==> config.mk <==
export PLATFORM = ihp-sg13g2
export DESIGN_NAME = csr_target
export DESIGN_NICKNAME = d
export VERILOG_FILES = /design/src/rtl/csr_pkg.sv /design/src/rtl/csr_target.sv
export SDC_FILE = /design/constraint.sdc
export NUM_CORES = 1
export LEC_CHECK = 0
export ABC_AREA = 1
export BUFFER_PORTS_ARGS = -buffer_cell sg13g2_buf_2
export CAP_MARGIN = 20
export CORE_UTILIZATION = 25
export CTS_CLUSTER_DIAMETER = 120
export DETAILED_ROUTE_END_ITERATION = 6
export PLACE_DENSITY = 0.5
export SLEW_MARGIN = 25
export SYNTH_ARGS = -nofsm -noshare
export SYNTH_HDL_FRONTEND = slang
export SYNTH_SLANG_ARGS = --single-unit
==> constraint.sdc <==
create_clock -name clk -period 2.1 [get_ports clk]
set_input_delay 0.105 -clock clk [delete_from_list [all_inputs] [get_ports clk]]
set_output_delay 0.105 -clock clk [all_outputs]
set_load 0.01 [all_outputs]
==> src/rtl/csr_pkg.sv <==
// csr_pkg: shared CSR bus widths, bus/access structs and the target FSM state type.
package csr_pkg;

    localparam int SELECT_W = 16;
    localparam int ADDR_W   = 16;
    localparam int DATA_W   = 32;

    typedef struct packed {
        logic                valid;
        logic                read_not_write;
        logic [SELECT_W-1:0] select;
        logic [ADDR_W-1:0]   address;
        logic [DATA_W-1:0]   data;
    } t_csr_request;

    typedef struct packed {
        logic              acknowledge;
        logic              read_data_valid;
        logic              read_data_error;
        logic [DATA_W-1:0] read_data;
    } t_csr_response;

    typedef struct packed {
        logic              valid;
        logic              read_not_write;
        logic [ADDR_W-1:0] address;
        logic [DATA_W-1:0] data;
    } t_csr_access;

    typedef enum logic [1:0] {IDLE, ACCESS, READ_RESP, HOLD} t_csr_state;

endpackage

==> src/rtl/csr_target.sv <==
// csr_target: turns one matching CSR bus request into a single-cycle local access and a bus response.
module csr_target
    import csr_pkg::*;
(
    input  logic                clk,
    input  logic                reset,
    input  logic [SELECT_W-1:0] csr_select,
    input  logic                csr_request__valid,
    input  logic                csr_request__read_not_write,
    input  logic [SELECT_W-1:0] csr_request__select,
    input  logic [ADDR_W-1:0]   csr_request__address,
    input  logic [DATA_W-1:0]   csr_request__data,
    input  logic [DATA_W-1:0]   csr_access_data,
    output logic                csr_access__valid,
    output logic                csr_access__read_not_write,
    output logic [ADDR_W-1:0]   csr_access__address,
    output logic [DATA_W-1:0]   csr_access__data,
    output logic                csr_response__acknowledge,
    output logic                csr_response__read_data_valid,
    output logic                csr_response__read_data_error,
    output logic [DATA_W-1:0]   csr_response__read_data
);

    t_csr_state        state, state_next;
    logic              rnw_q;
    logic [ADDR_W-1:0] addr_q;
    logic [DATA_W-1:0] wdata_q, rdata_q;
    logic              hit;
    t_csr_access       access;
    t_csr_response     response;

    assign hit = csr_request__valid && (csr_request__select == csr_select);

    // HOLD only exits on a low valid sample, so a held request is never re-accepted.
    always_comb begin
        state_next = state;
        case (state)
            IDLE:      state_next = hit ? ACCESS : IDLE;
            ACCESS:    state_next = rnw_q ? READ_RESP : HOLD;
            READ_RESP: state_next = HOLD;
            HOLD:      state_next = csr_request__valid ? HOLD : IDLE;
            default:   state_next = IDLE;
        endcase
    end

    always_ff @(posedge clk) begin
        if (reset) begin
            state   <= IDLE;
            rnw_q   <= 1'b0;
            addr_q  <= '0;
            wdata_q <= '0;
            rdata_q <= '0;
        end else begin
            state <= state_next;
            if (state == IDLE && hit) begin
                rnw_q   <= csr_request__read_not_write;
                addr_q  <= csr_request__address;
                wdata_q <= csr_request__data;
            end
            if (state == ACCESS && rnw_q)
                rdata_q <= csr_access_data;
        end
    end

    always_comb begin
        access   = '{valid: state == ACCESS, read_not_write: rnw_q, address: addr_q, data: wdata_q};
        response = '{acknowledge: state != IDLE, read_data_valid: state == READ_RESP,
                     read_data_error: 1'b0, read_data: (state == READ_RESP) ? rdata_q : '0};
    end

    assign csr_access__valid             = access.valid;
    assign csr_access__read_not_write    = access.read_not_write;
    assign csr_access__address           = access.address;
    assign csr_access__data              = access.data;
    assign csr_response__acknowledge     = response.acknowledge;
    assign csr_response__read_data_valid = response.read_data_valid;
    assign csr_response__read_data_error = response.read_data_error;
    assign csr_response__read_data       = response.read_data;

endmodule

==> summary.md, run 1 <==
| Metric | Value |
|---|---|
| Status | finished with violations |
| Failing checks | max-fanout violations |
| Vias in the first global route | 4581 |
| Area leader, netlist | dfrbpq_1 |
| Worst Path Arrival | 1760 ps |
| Clock latency on the worst-skew pair | 300 ps |
| Simple-gate share of the synthesized area | 28.6% |
| Post-synthesis mux area share | 0% |
| Post-route setup TNS | 0 ps |
| Ports | 201 |
| DRT iter0 DRCs | 107 |
| Clk slew on worst S/H paths | 30 ps |
| Clock Tree Root | buf_8 |
| Die Span Y | 213 um |
| Register-to-Register Path Depth | 10 |
| Pleak | 1260 nW |
| Max FO, Critical Path | 8 |
| Top cells by count, synth | inv_1 (91), dfrbpq_1 (83), nor2b_1 (81) |
| Post-route DRC | 0 |
| WHS Path Cells | 5 |
| Count of pins over their slew limit | 0 |
| Die ar. | 0.0454 mm2 |
| Worst Setup SP | state[1] |
| Max-fanout violation count | 1 |
| DR pass1 iterations | 4 |
| GRT Util Overall | 6.00% |
| Mapped Area | 0.00793 mm2 |
| Chip Width | 213 um |
| CTS Sinks | 83 |
| CP Class | reg -> reg |
| Post-CTS sizing | 0 |
| Drt total wl | 20.3 mm |
| Initial core utilization | 25.7% |
| Most numerous cell in the Yosys netlist | inv_1 |
| Mapped Avg Cell Area | 14.3 um2 |
| Final Hold Vio Count | 0 |
| Total power | 4.09 mW |
| Placed cell areas | 0.0104 mm2 |
| Post-place setup slack | 462 ps |
| Via count | 4180 |
| Metal4 routed WL | 67 um |
| CTS tree | built |
| Post-synthesis xor/xnor area fraction | 1.65% |
| Main area contributors after synthesis | dfrbpq_1 (51%), nor2b_1 (9.3%), inv_1 (6.2%) |
| Nets | 1020 |
| Fin crit share | 75.6% |
| Reg2reg start | state[1] |
| Critical hold path startpoint | csr_request__address[3] |
| I/O Buffers | 199 |
| Number of synthesis warnings | 1 |
| Yosys reg bits | 83 |
| Design area | 0.0118 mm2 |
| # diodes | 0 |
| Dpl hpwl | 16.6 mm |
| Max Cap Viol | 0 |
| Metal2 WL | 9.97 mm |
| Layout Cells excl Fill | 915 |
| CTS Buffer Depth | 2 |
| Synth Flop Type | dfrbpq_1 |
| Sequential cell area fraction in the yosys report | 51.3% |
| Final setup margin | 513 ps |
| Cells after Synth | 554 |
| Hold Crit Class | in -> reg |
| Share of the synthesized area in the top cell type | 51.3% |
| Grt total ovfl | 0 |
| Fraction of layout cells with a size suffix above 1 | 24.5% |
| Yosys cell types | 19 |
| Fillers | 2037 |
| # setup viols final | 0 |
| GPL Wtd Cong | 0.527 |
| Register area | 0.00407 mm2 |
| Startpoint Class | register |
| Main combinational cell family by area after synthesis | simple AND/OR/NAND/NOR gates |
| Compound-Gate Fraction of Synth Area | 7.89% |
| Worst path required time | 2270 ps |
| Max-slew headroom | 89.9% |
| Multi-input gate area | 0.00302 mm2 |
| Num CTS Buffers | 17 |
| Final worst path period need | 1590 ps |
| Wire per inst | 22.2 um |
| Slew of the pin with the lowest slew margin | 254 ps |
| Tap Count | 0 |
| Max VDD drop | 0.00319 V |
| Vias/cell | 4.57 |
| Top layer in use | Metal4 |
| Post-Route Utilization | 38.1% |
| Crit. End Element | register |
| Power Dens Cells | 348 mW/mm2 |
| Final Hold Slack | 63.2 ps |
| FMAX | 0.630 GHz |
| Initial antenna violation count | 0 |
| Synth-to-layout area growth | 48.3% |
| CORE AREA | 0.0309 mm2 |
| Post-detailed-route count of antenna-violating nets | 0 |
| RSZ-0062 raised after global routing | no |
| Placed cell count | 852 |
| Global-route wire length before repair | 30.5 mm |
| Final setup skew | 4.04 ps |
| Routed length on Metal3 | 10.3 mm |
| Rows | 46 |
| # H-tree levels | 4 |
| Largest net degree at the start of global routing | 17 |
-- path summary, 6_finish.rpt --
check             slack (ps)                     end
setup / recovery         510    csr_access__data[21]
hold / removal            60  csr_access__address[3]
setup reg to reg         510    csr_access__data[21]
hold reg to reg          330              rdata_q[3]
-- layout by cell type (no fill, tap or decap) --
cell	instances
tielo	1
nand2b_1	54
buf_2	203
a21oi_1	35
buf_1	48
buf_16	16
nand2_1	61
inv_2	2
nor2b_1	81
nor2_1	12
xnor2_1	4
dlygate4sd3_1	33
nor3_2	2
buf_8	1
tiehi	83
xor2_1	5
inv_1	104
nand3_1	53
o21ai_1	34
dfrbpq_1	83
-- flip-flops by register name, indices dropped and copies added, names as in the netlist --
name                        flops
csr_access__address            16
csr_access__data               32
csr_access__read_not_write      1
rdata_q                        32
state                           2
-- cells by family after synthesis --
family / Yosys count
flip-flops: 83
other: 2
AND/OR/NAND/NOR: 263
AO/OA/AOI/OAI: 69
buffers and inverters: 128
XOR/XNOR: 9
-- worst max-delay path, cell delays in order, from the launching register on --
cell	delay, ps
dfrbpq_1	190
inv_2	40
nand3_1	150
nor2_1	90
nand2_1	70
nor3_2	220
nand2_1	170
buf_1	170
buf_1	180
nand2b_1	60
nor2b_1	100
-- area by class of cell --
cell class	count	area share, %
Clock inverter	13	0.602
Sequential cell	83	34.6
Tie cell	84	5.18
Multi-Input combinational cell	341	25.7
Timing Repair Buffer	284	23.2
Inverter	93	4.34
Clock buffer	17	6.37
-- per-layer routing --
metal	GRT usage [%]	vias to the layer above
Metal3	10.9	18
Metal4	0	0
Metal1	-	2373
Metal5	0	-
Metal2	13.3	1789
-- power by group --
group	internal (mW)	switching (mW)	total (mW)
Clock	1.16	0.550	1.71
Sequential	2.14	0.00155	2.15
Combinational	0.125	0.110	0.235
Total	3.43	0.662	4.09
-- what timing repair did --
item                      4_1_cts  5_1_grt
setup buffers                   0        0
hold endpoints to repair       34        0
hold buffers                   33        0
Note: power is estimated with default switching activity, not from simulation.
==> run 2: changes to the inputs <==
--- a/config.mk
+++ b/config.mk
@@ -5,13 +5,13 @@
 export SDC_FILE = /design/constraint.sdc
 export NUM_CORES = 1
 export LEC_CHECK = 0
-export ABC_AREA = 1
+export ABC_AREA = 0
 export BUFFER_PORTS_ARGS = -buffer_cell sg13g2_buf_2
 export CAP_MARGIN = 20
 export CORE_UTILIZATION = 25
 export CTS_CLUSTER_DIAMETER = 120
 export DETAILED_ROUTE_END_ITERATION = 6
-export PLACE_DENSITY = 0.5
+export PLACE_DENSITY = 0.51
 export SLEW_MARGIN = 25
 export SYNTH_ARGS = -nofsm -noshare
 export SYNTH_HDL_FRONTEND = slang
==> constraint.sdc (replaced) <==
create_clock -name clk -period 1.57 [get_ports clk]
set_input_delay 0.0785 -clock clk [delete_from_list [all_inputs] [get_ports clk]]
set_output_delay 0.0785 -clock clk [all_outputs]
set_load 0.01 [all_outputs]
==> summary.md, run 2 <==
| Metric | Value |
|---|---|
| Die ar. | 0.0429 mm2 (-5.5%) |
| Max Cap Viol | 0 (unchanged) |
| Global-route wire length before repair | 33.1 mm (+8.5%) |
| Reg2reg start | state[0] |
| Placed cell count | 750 (-12%) |
| R2R Setup Slk | 130 ps (-380 ps) |
| Worst Hold End | state[1] |
| Yosys reg bits | 83 (unchanged) |
| Startpoint Class | register |
| Clock Tree Root | buf_8 |
| Grt total ovfl | 0 (unchanged) |
| Hold Crit Class | in -> reg |
| Initial core utilization | 25.3% (-0.34 points) |
| Final Hold Vio Count | 0 (unchanged) |
| Yosys cell types | 24 (+5) |
| Final Hold Slack | 86.6 ps (+23.4 ps) |
| # setup viols final | 0 (unchanged) |
| Count of pins over their slew limit | 0 (unchanged) |
| Metal2 WL | 11.4 mm (+14%) |
| Final setup margin | 132 ps (-381 ps) |
| Total power | 5.51 mW (+35%) |
| Initial antenna violation count | 0 (unchanged) |
| Failing checks | max-fanout violations |
| Max VDD drop | 0.00564 V (+77%) |
| Metal4 routed WL | 215 um (+220%) |
| Number of synthesis warnings | 1 (unchanged) |
| R2r endpoint | csr_access__data[26] |
| Area leader, netlist | dfrbpq_1 |
| Layout Cells excl Fill | 863 (-5.7%) |
| Rows | 45 (-2.2%) |
| Share of the synthesized area in the top cell type | 54.9% (+3.6 points) |
| Drt total wl | 21.9 mm (+7.6%) |
| Post-detailed-route count of antenna-violating nets | 0 (unchanged) |
| Fraction of layout cells with a size suffix above 1 | 26.9% (+2.4 points) |
| CTS Sinks | 83 (unchanged) |
| Status | finished with violations |
| Die Span Y | 207 um (-2.8%) |
| Max FO, Critical Path | 8 (unchanged) |
| WHS Path Cells | 4 (-1) |
| Max-fanout violation count | 1 (unchanged) |
| Mapped Area | 0.00741 mm2 (-6.6%) |
| Largest net degree at the start of global routing | 17 (unchanged) |
| Sequential cell area fraction in the yosys report | 54.9% (+3.6 points) |
| Chip Width | 207 um (-2.8%) |
| Most common cell after layout, fill and taps aside | buf_2 |
| Fillers | 1813 (-11%) |
| Crit. End Element | register |
| GPL Wtd Cong | 0.623 (+18%) |
| CP Class | reg -> reg |
| DR pass1 iterations | 4 (unchanged) |
| # diodes | 0 (unchanged) |
| Clk slew on worst S/H paths | 30 ps (about the same) |
| Post-route setup TNS | 0 ps (unchanged) |
| CORE AREA | 0.0292 mm2 (-5.3%) |
| Vias/cell | 4.98 (+8.9%) |
| Register-to-Register Path Depth | 9 (-1) |
| CTS Buffer Depth | 2 (unchanged) |
| Commonest non-fill, non-tap cells in the layout | buf_2 (207), a21oi_1 (83), dfrbpq_1 (83), tiehi (83), dlygate4sd3_1 (81) |
| RSZ-0062 raised after global routing | no |
| Top cells by count, synth | a21oi_1 (83), dfrbpq_1 (83), nand2_1 (67) |
| Max-slew headroom | 87.1% (-2.7 points) |
| Tap Count | 0 (unchanged) |
| I/O Buffers | 199 (unchanged) |
| Pleak | 1160 nW (-7.8%) |
| Clock latency on the worst-skew pair | 300 ps (about the same) |
| Mapped Avg Cell Area | 16.7 um2 (+17%) |
| Worst Path Arrival | 1610 ps (-150 ps) |
| Cells after Synth | 443 (-20%) |
| Slew of the pin with the lowest slew margin | 323 ps (+68.7 ps) |
| Post-place setup slack | 73.8 ps (-388 ps) |
| Dpl hpwl | 17.0 mm (+2.8%) |
| Post-route DRC | 0 (unchanged) |
| Vias in the first global route | 4702 (+2.6%) |
| # H-tree levels | 4 (unchanged) |
| GRT Util Overall | 6.89% (+0.89 points) |
| CTS tree | built |
| DRT iter0 DRCs | 169 (+58%) |
| Final setup skew | 9.99 ps (+5.94 ps) |
| Num CTS Buffers | 17 (unchanged) |
| Synth-to-layout area growth | 62.7% |
| Critical hold path startpoint | csr_request__valid |
| Worst path required time | 1740 ps (-530 ps) |
| FMAX | 0.696 GHz (+10%) |
| Ports | 201 (unchanged) |
| Wire per inst | 25.4 um (+14%) |
| Main area contributors after synthesis | dfrbpq_1 (55%), a21oi_1 (10%), nand2_1 (6.6%) |
| Power Dens Cells | 458 mW/mm2 (+32%) |
| Nets | 968 (-5.1%) |
| Routed length on Metal3 | 10.3 mm (about the same) |
| Final worst path period need | 1440 ps (-149 ps) |
| Top layer in use | Metal4 |
| Fin crit share | 91.6% (+16 points) |
| Via count | 4294 (+2.7%) |
| Synth Flop Type | dfrbpq_1 |
[run 2: changes by cell type after synthesis, moves of 4 or more]
cell	previous run	this run
inv_1	91	3
nor2b_1	81	2
nand2b_1	54	0
a21oi_1	35	83
and2_1	0	34
o21ai_1	34	49
nor2_1	12	2
xor2_1	5	15
buf_8	1	7
nand2_1	61	67
nand3_1	53	49
[run 2: worst max path at each step]
stage / depth (start not counted) / start / end / slack [ps]
after floorplan: 9 / state[0] / csr_access__address[0] / 460
after global placement: 8 / csr_request__select[7] / csr_access__read_not_write / 40
after detailed placement: 8 / csr_request__select[6] / csr_access__address[3] / 70
after CTS: 5 / state[1] / csr_response__read_data[18] / 8
after global routing: 9 / state[0] / csr_access__data[26] / 7
final: 9 / state[0] / csr_access__data[26] / 130
[run 2: area by class of cell]
class                      count  area (um2)  area share, %
timing repair buffer         352        3740           31.0
clock inverter                13        70.8          0.587
clock buffer                  17         749           6.22
tie                           84         610           5.06
sequential                    83        4070           33.7
inverter                       3        16.3          0.135
multi-input combinational    311        2810           23.3
[run 2: through the flow]
stage / instance area [um2] / util, %
2_1_floorplan: 8000 / -
3_3_place_gp: 9880 / 33.8
3_5_place_dp: 9890 / 33.8
4_1_cts: 12000 / 41.2
5_1_grt: 12100 / 41.2
6_report: 12100 / 41.2
[run 2: cell families (layout without fill, tap and decap cells)]
logic type	count (synthesis)	count (layout)	synth area share, %
and+or+nand+nor	163	163	18.5
AOI/OAI and AO/OA	132	132	16.2
DFF	83	83	54.9
buffers and inverters	47	385	7.10
xor gates and xnor gates	16	16	3.14
other	2	84	0.196
[run 2: critical path: stages (launching register included)]
cell and delay [ps]:
dfrbpq_1 210, nor2_1 100, inv_1 60, nor3_1 200
nand4_1 190, buf_1 120, buf_1 90, buf_1 150
o21ai_1 130, a21oi_1 80
[run 2: routing by layer]
layer | GRT usage [%] | vias to the layer above
Metal5 | 0 | -
Metal3 | 11.7 | 47
Metal2 | 16.2 | 1928
Metal1 | - | 2319
Metal4 | 0.104 | 0
[run 2: repair_timing]
action,4_1_cts,5_1_grt
gates resized for setup,0,2
setup buffers,0,2
hold endpoints to repair,81,0
endpoints found under the setup margin,0,24
hold buffers,81,0
[run 2: where the power goes]
part           internal, mW  switching (mW)  total [mW]
logic                 0.225           0.161       0.387
registers              2.87         0.00357        2.87
clock network          1.55           0.706        2.26
total                  4.64           0.871        5.51
==> run 3: changes to the inputs <==
--- a/config.mk
+++ b/config.mk
@@ -12,6 +12,8 @@
 export CTS_CLUSTER_DIAMETER = 120
 export DETAILED_ROUTE_END_ITERATION = 6
 export PLACE_DENSITY = 0.51
+export RECOVER_POWER = 50
+export SKIP_CTS_REPAIR_TIMING = 1
 export SLEW_MARGIN = 25
 export SYNTH_ARGS = -nofsm -noshare
 export SYNTH_HDL_FRONTEND = slang
==> summary.md, run 3 (synthesized netlist as in run 2, its figures left out) <==
| Metric | Value |
|---|---|
| Status | finished with violations |
| Failing checks | negative hold slack, max-fanout violations |
| # H-tree levels | 4 (unchanged) |
| Global-route wire length before repair | 30.8 mm (-7.1%) |
| Synth-to-layout area growth | 61.1% |
| Drt total wl | 21.7 mm (-0.93%) |
| Critical hold path startpoint | csr_request__address[4] |
| DR pass1 iterations | 4 (unchanged) |
| Die Span Y | 207 um (unchanged) |
| CTS Buffer Depth | 2 (unchanged) |
| Worst Path Arrival | 1600 ps (about the same) |
| WHS Path Cells | 3 (-1) |
| Post-route DRC | 0 (unchanged) |
| Max-slew headroom | 85.9% (-1.2 points) |
| Wire per inst | 25.1 um (-0.81%) |
| GRT Util Overall | 6.45% (-0.44 points) |
| Count of pins over their slew limit | 0 (unchanged) |
| NetSw | 866 uW (-0.49%) |
| Ports | 201 (unchanged) |
| Clk pwr share | 40.9% (about the same) |
| CTS tree | built |
| I/O Buffers | 199 (unchanged) |
| Final Hold Vio Count | 1 (+1) |
| Fin crit share | 91.4% (-0.21 points) |
| Grt total ovfl | 0 (unchanged) |
| Startpoint Class | register |
| Pleak | 1160 nW (about the same) |
| Initial core utilization | 25.3% (unchanged) |
| CTS Sinks | 83 (unchanged) |
| Vias/cell | 4.92 (-1.1%) |
| Slew of the pin with the lowest slew margin | 354 ps (+31.1 ps) |
| Total power | 5.51 mW (-0.14%) |
| Vias in the first global route | 4346 (-7.6%) |
| Nets | 967 (-0.10%) |
| Dpl hpwl | 17.0 mm (unchanged) |
| Clock Tree Root | buf_8 |
| CP Class | reg -> reg |
| Worst path required time | 1740 ps (about the same) |
| Clock latency on the worst-skew pair | 300 ps (about the same) |
| GPL Wtd Cong | 0.623 (unchanged) |
| Max-fanout violation count | 1 (unchanged) |
| Crit. End Element | register |
| Die ar. | 0.0429 mm2 (unchanged) |
| Commonest non-fill, non-tap cells in the layout | buf_2 (150), buf_1 (115), a21oi_1 (83), dfrbpq_1 (83), tiehi (83) |
| Post-route setup TNS | 0 ps (unchanged) |
| Largest net degree at the start of global routing | 17 (unchanged) |
| CORE AREA | 0.0292 mm2 (unchanged) |
| Final setup skew | 9.91 ps (-0.0783 ps) |
| Reg2reg start | state[0] |
| DRT iter0 DRCs | 164 (-3.0%) |
| Fillers | 1833 (+1.1%) |
| Max FO, Critical Path | 8 (unchanged) |
| Rows | 45 (unchanged) |
| Initial antenna violation count | 0 (unchanged) |
| Worst Hold End | csr_access__address[4] |
| Most common cell after layout, fill and taps aside | buf_2 |
| Final worst path period need | 1430 ps (-3.24 ps) |
| FMAX | 0.697 GHz (+0.23%) |
| # setup viols final | 0 (unchanged) |
| # diodes | 0 (unchanged) |
| Clk slew on worst S/H paths | 30 ps (about the same) |
| Max Cap Viol | 0 (unchanged) |
| Tap Count | 0 (unchanged) |
| Fraction of layout cells with a size suffix above 1 | 20.3% (-6.6 points) |
| Num CTS Buffers | 17 (unchanged) |
| Chip Width | 207 um (unchanged) |
| Power share of the sequential group | 52.2% (about the same) |
| Final Hold Slack | -1.46 ps (-88.0 ps) |
| Hold Crit Class | in -> reg |
| P_int | 4.64 mW (about the same) |
| Via count | 4241 (-1.2%) |
| RSZ-0062 raised after global routing | no |
| Post-detailed-route count of antenna-violating nets | 0 (unchanged) |
| Switching share of power | 15.7% (-0.055 points) |
| Power Dens Cells | 462 mW/mm2 (+0.86%) |
| Max VDD drop | 0.00561 V (-0.48%) |
| R2R Setup Slk | 140 ps (about the same) |
| R2r endpoint | csr_access__data[26] |
| Register-to-Register Path Depth | 9 (unchanged) |
| Share of power burned in combinational logic | 6.9% (about the same) |
[run 3: cell count changes in the layout (fill, tap and decap cells not counted)]
cell | before | now
buf_1 | 58 | 115
buf_2 | 207 | 150
dlygate4sd3_1 | 81 | 80
[run 3: worst max-delay path by stage]
stage / startpoint / end / depth (start not counted)
6_report: state[0] / csr_access__data[26] / 9
4_1_cts: state[1] / csr_response__read_data[18] / 5
3_5_place_dp: csr_request__select[6] / csr_access__address[3] / 8
2_1_floorplan: state[0] / csr_access__address[0] / 9
5_1_grt: state[0] / csr_access__data[26] / 9
3_3_place_gp: csr_request__select[7] / csr_access__read_not_write / 8
[run 3: critical path, stage by stage, from the launching register on]
cell and delay [ps]:
dfrbpq_1 210, nor2_1 100, inv_1 60, nor3_1 200, nand4_1 190, buf_1 120, buf_1 90, buf_1 150
o21ai_1 130, a21oi_1 80
[run 3: stage by stage]
| step | cells | area, um2 | util [%] | setup WS (ps) |
|---|---|---|---|---|
| after floorplan | 525 | 8000 | - | 459 |
| after global placement | 749 | 9880 | 33.8 | 44.1 |
| after detailed placement | 750 | 9890 | 33.8 | 73.8 |
| after CTS | 780 | 10700 | 36.6 | 8.09 |
| after global routing | 862 | 11900 | 40.8 | 9.44 |
| final | 862 | 11900 | 40.8 | 136 |
[run 3: cell type report]
class | count | area, um2 | area share [%]
multi-input cells | 311 | 2810 | 23.5
inverters | 3 | 16.3 | 0.137
flip-flops and latches | 83 | 4070 | 34.1
clock buffers | 17 | 749 | 6.28
clock inverters | 13 | 70.8 | 0.593
tie cells | 84 | 610 | 5.11
repair buffers | 351 | 3620 | 30.3
[run 3: routing by layer]
metal | share of wire (%) | wire length (um) | vias to the layer above | track usage [%]
Metal5 | 0.0092 | 2 | - | 0
Metal4 | 0.83 | 179 | 2 | 0.0932
Metal3 | 48 | 10300 | 28 | 11.5
Metal2 | 52 | 11200 | 1894 | 14.5
Metal1 | - | - | 2317 | -
[run 3: power by group through the flow]
| stage | Sequential, mW | Combinational [mW] | Clock (mW) |
|---|---|---|---|
| after global placement | 2.90 | 0.252 | 0 |
| final | 2.87 | 0.382 | 2.25 |
| after CTS | 2.87 | 0.258 | 2.33 |
| after floorplan | 2.90 | 0.101 | 0 |
| after global routing | 2.87 | 0.416 | 2.41 |
| after detailed placement | 2.90 | 0.257 | 0 |
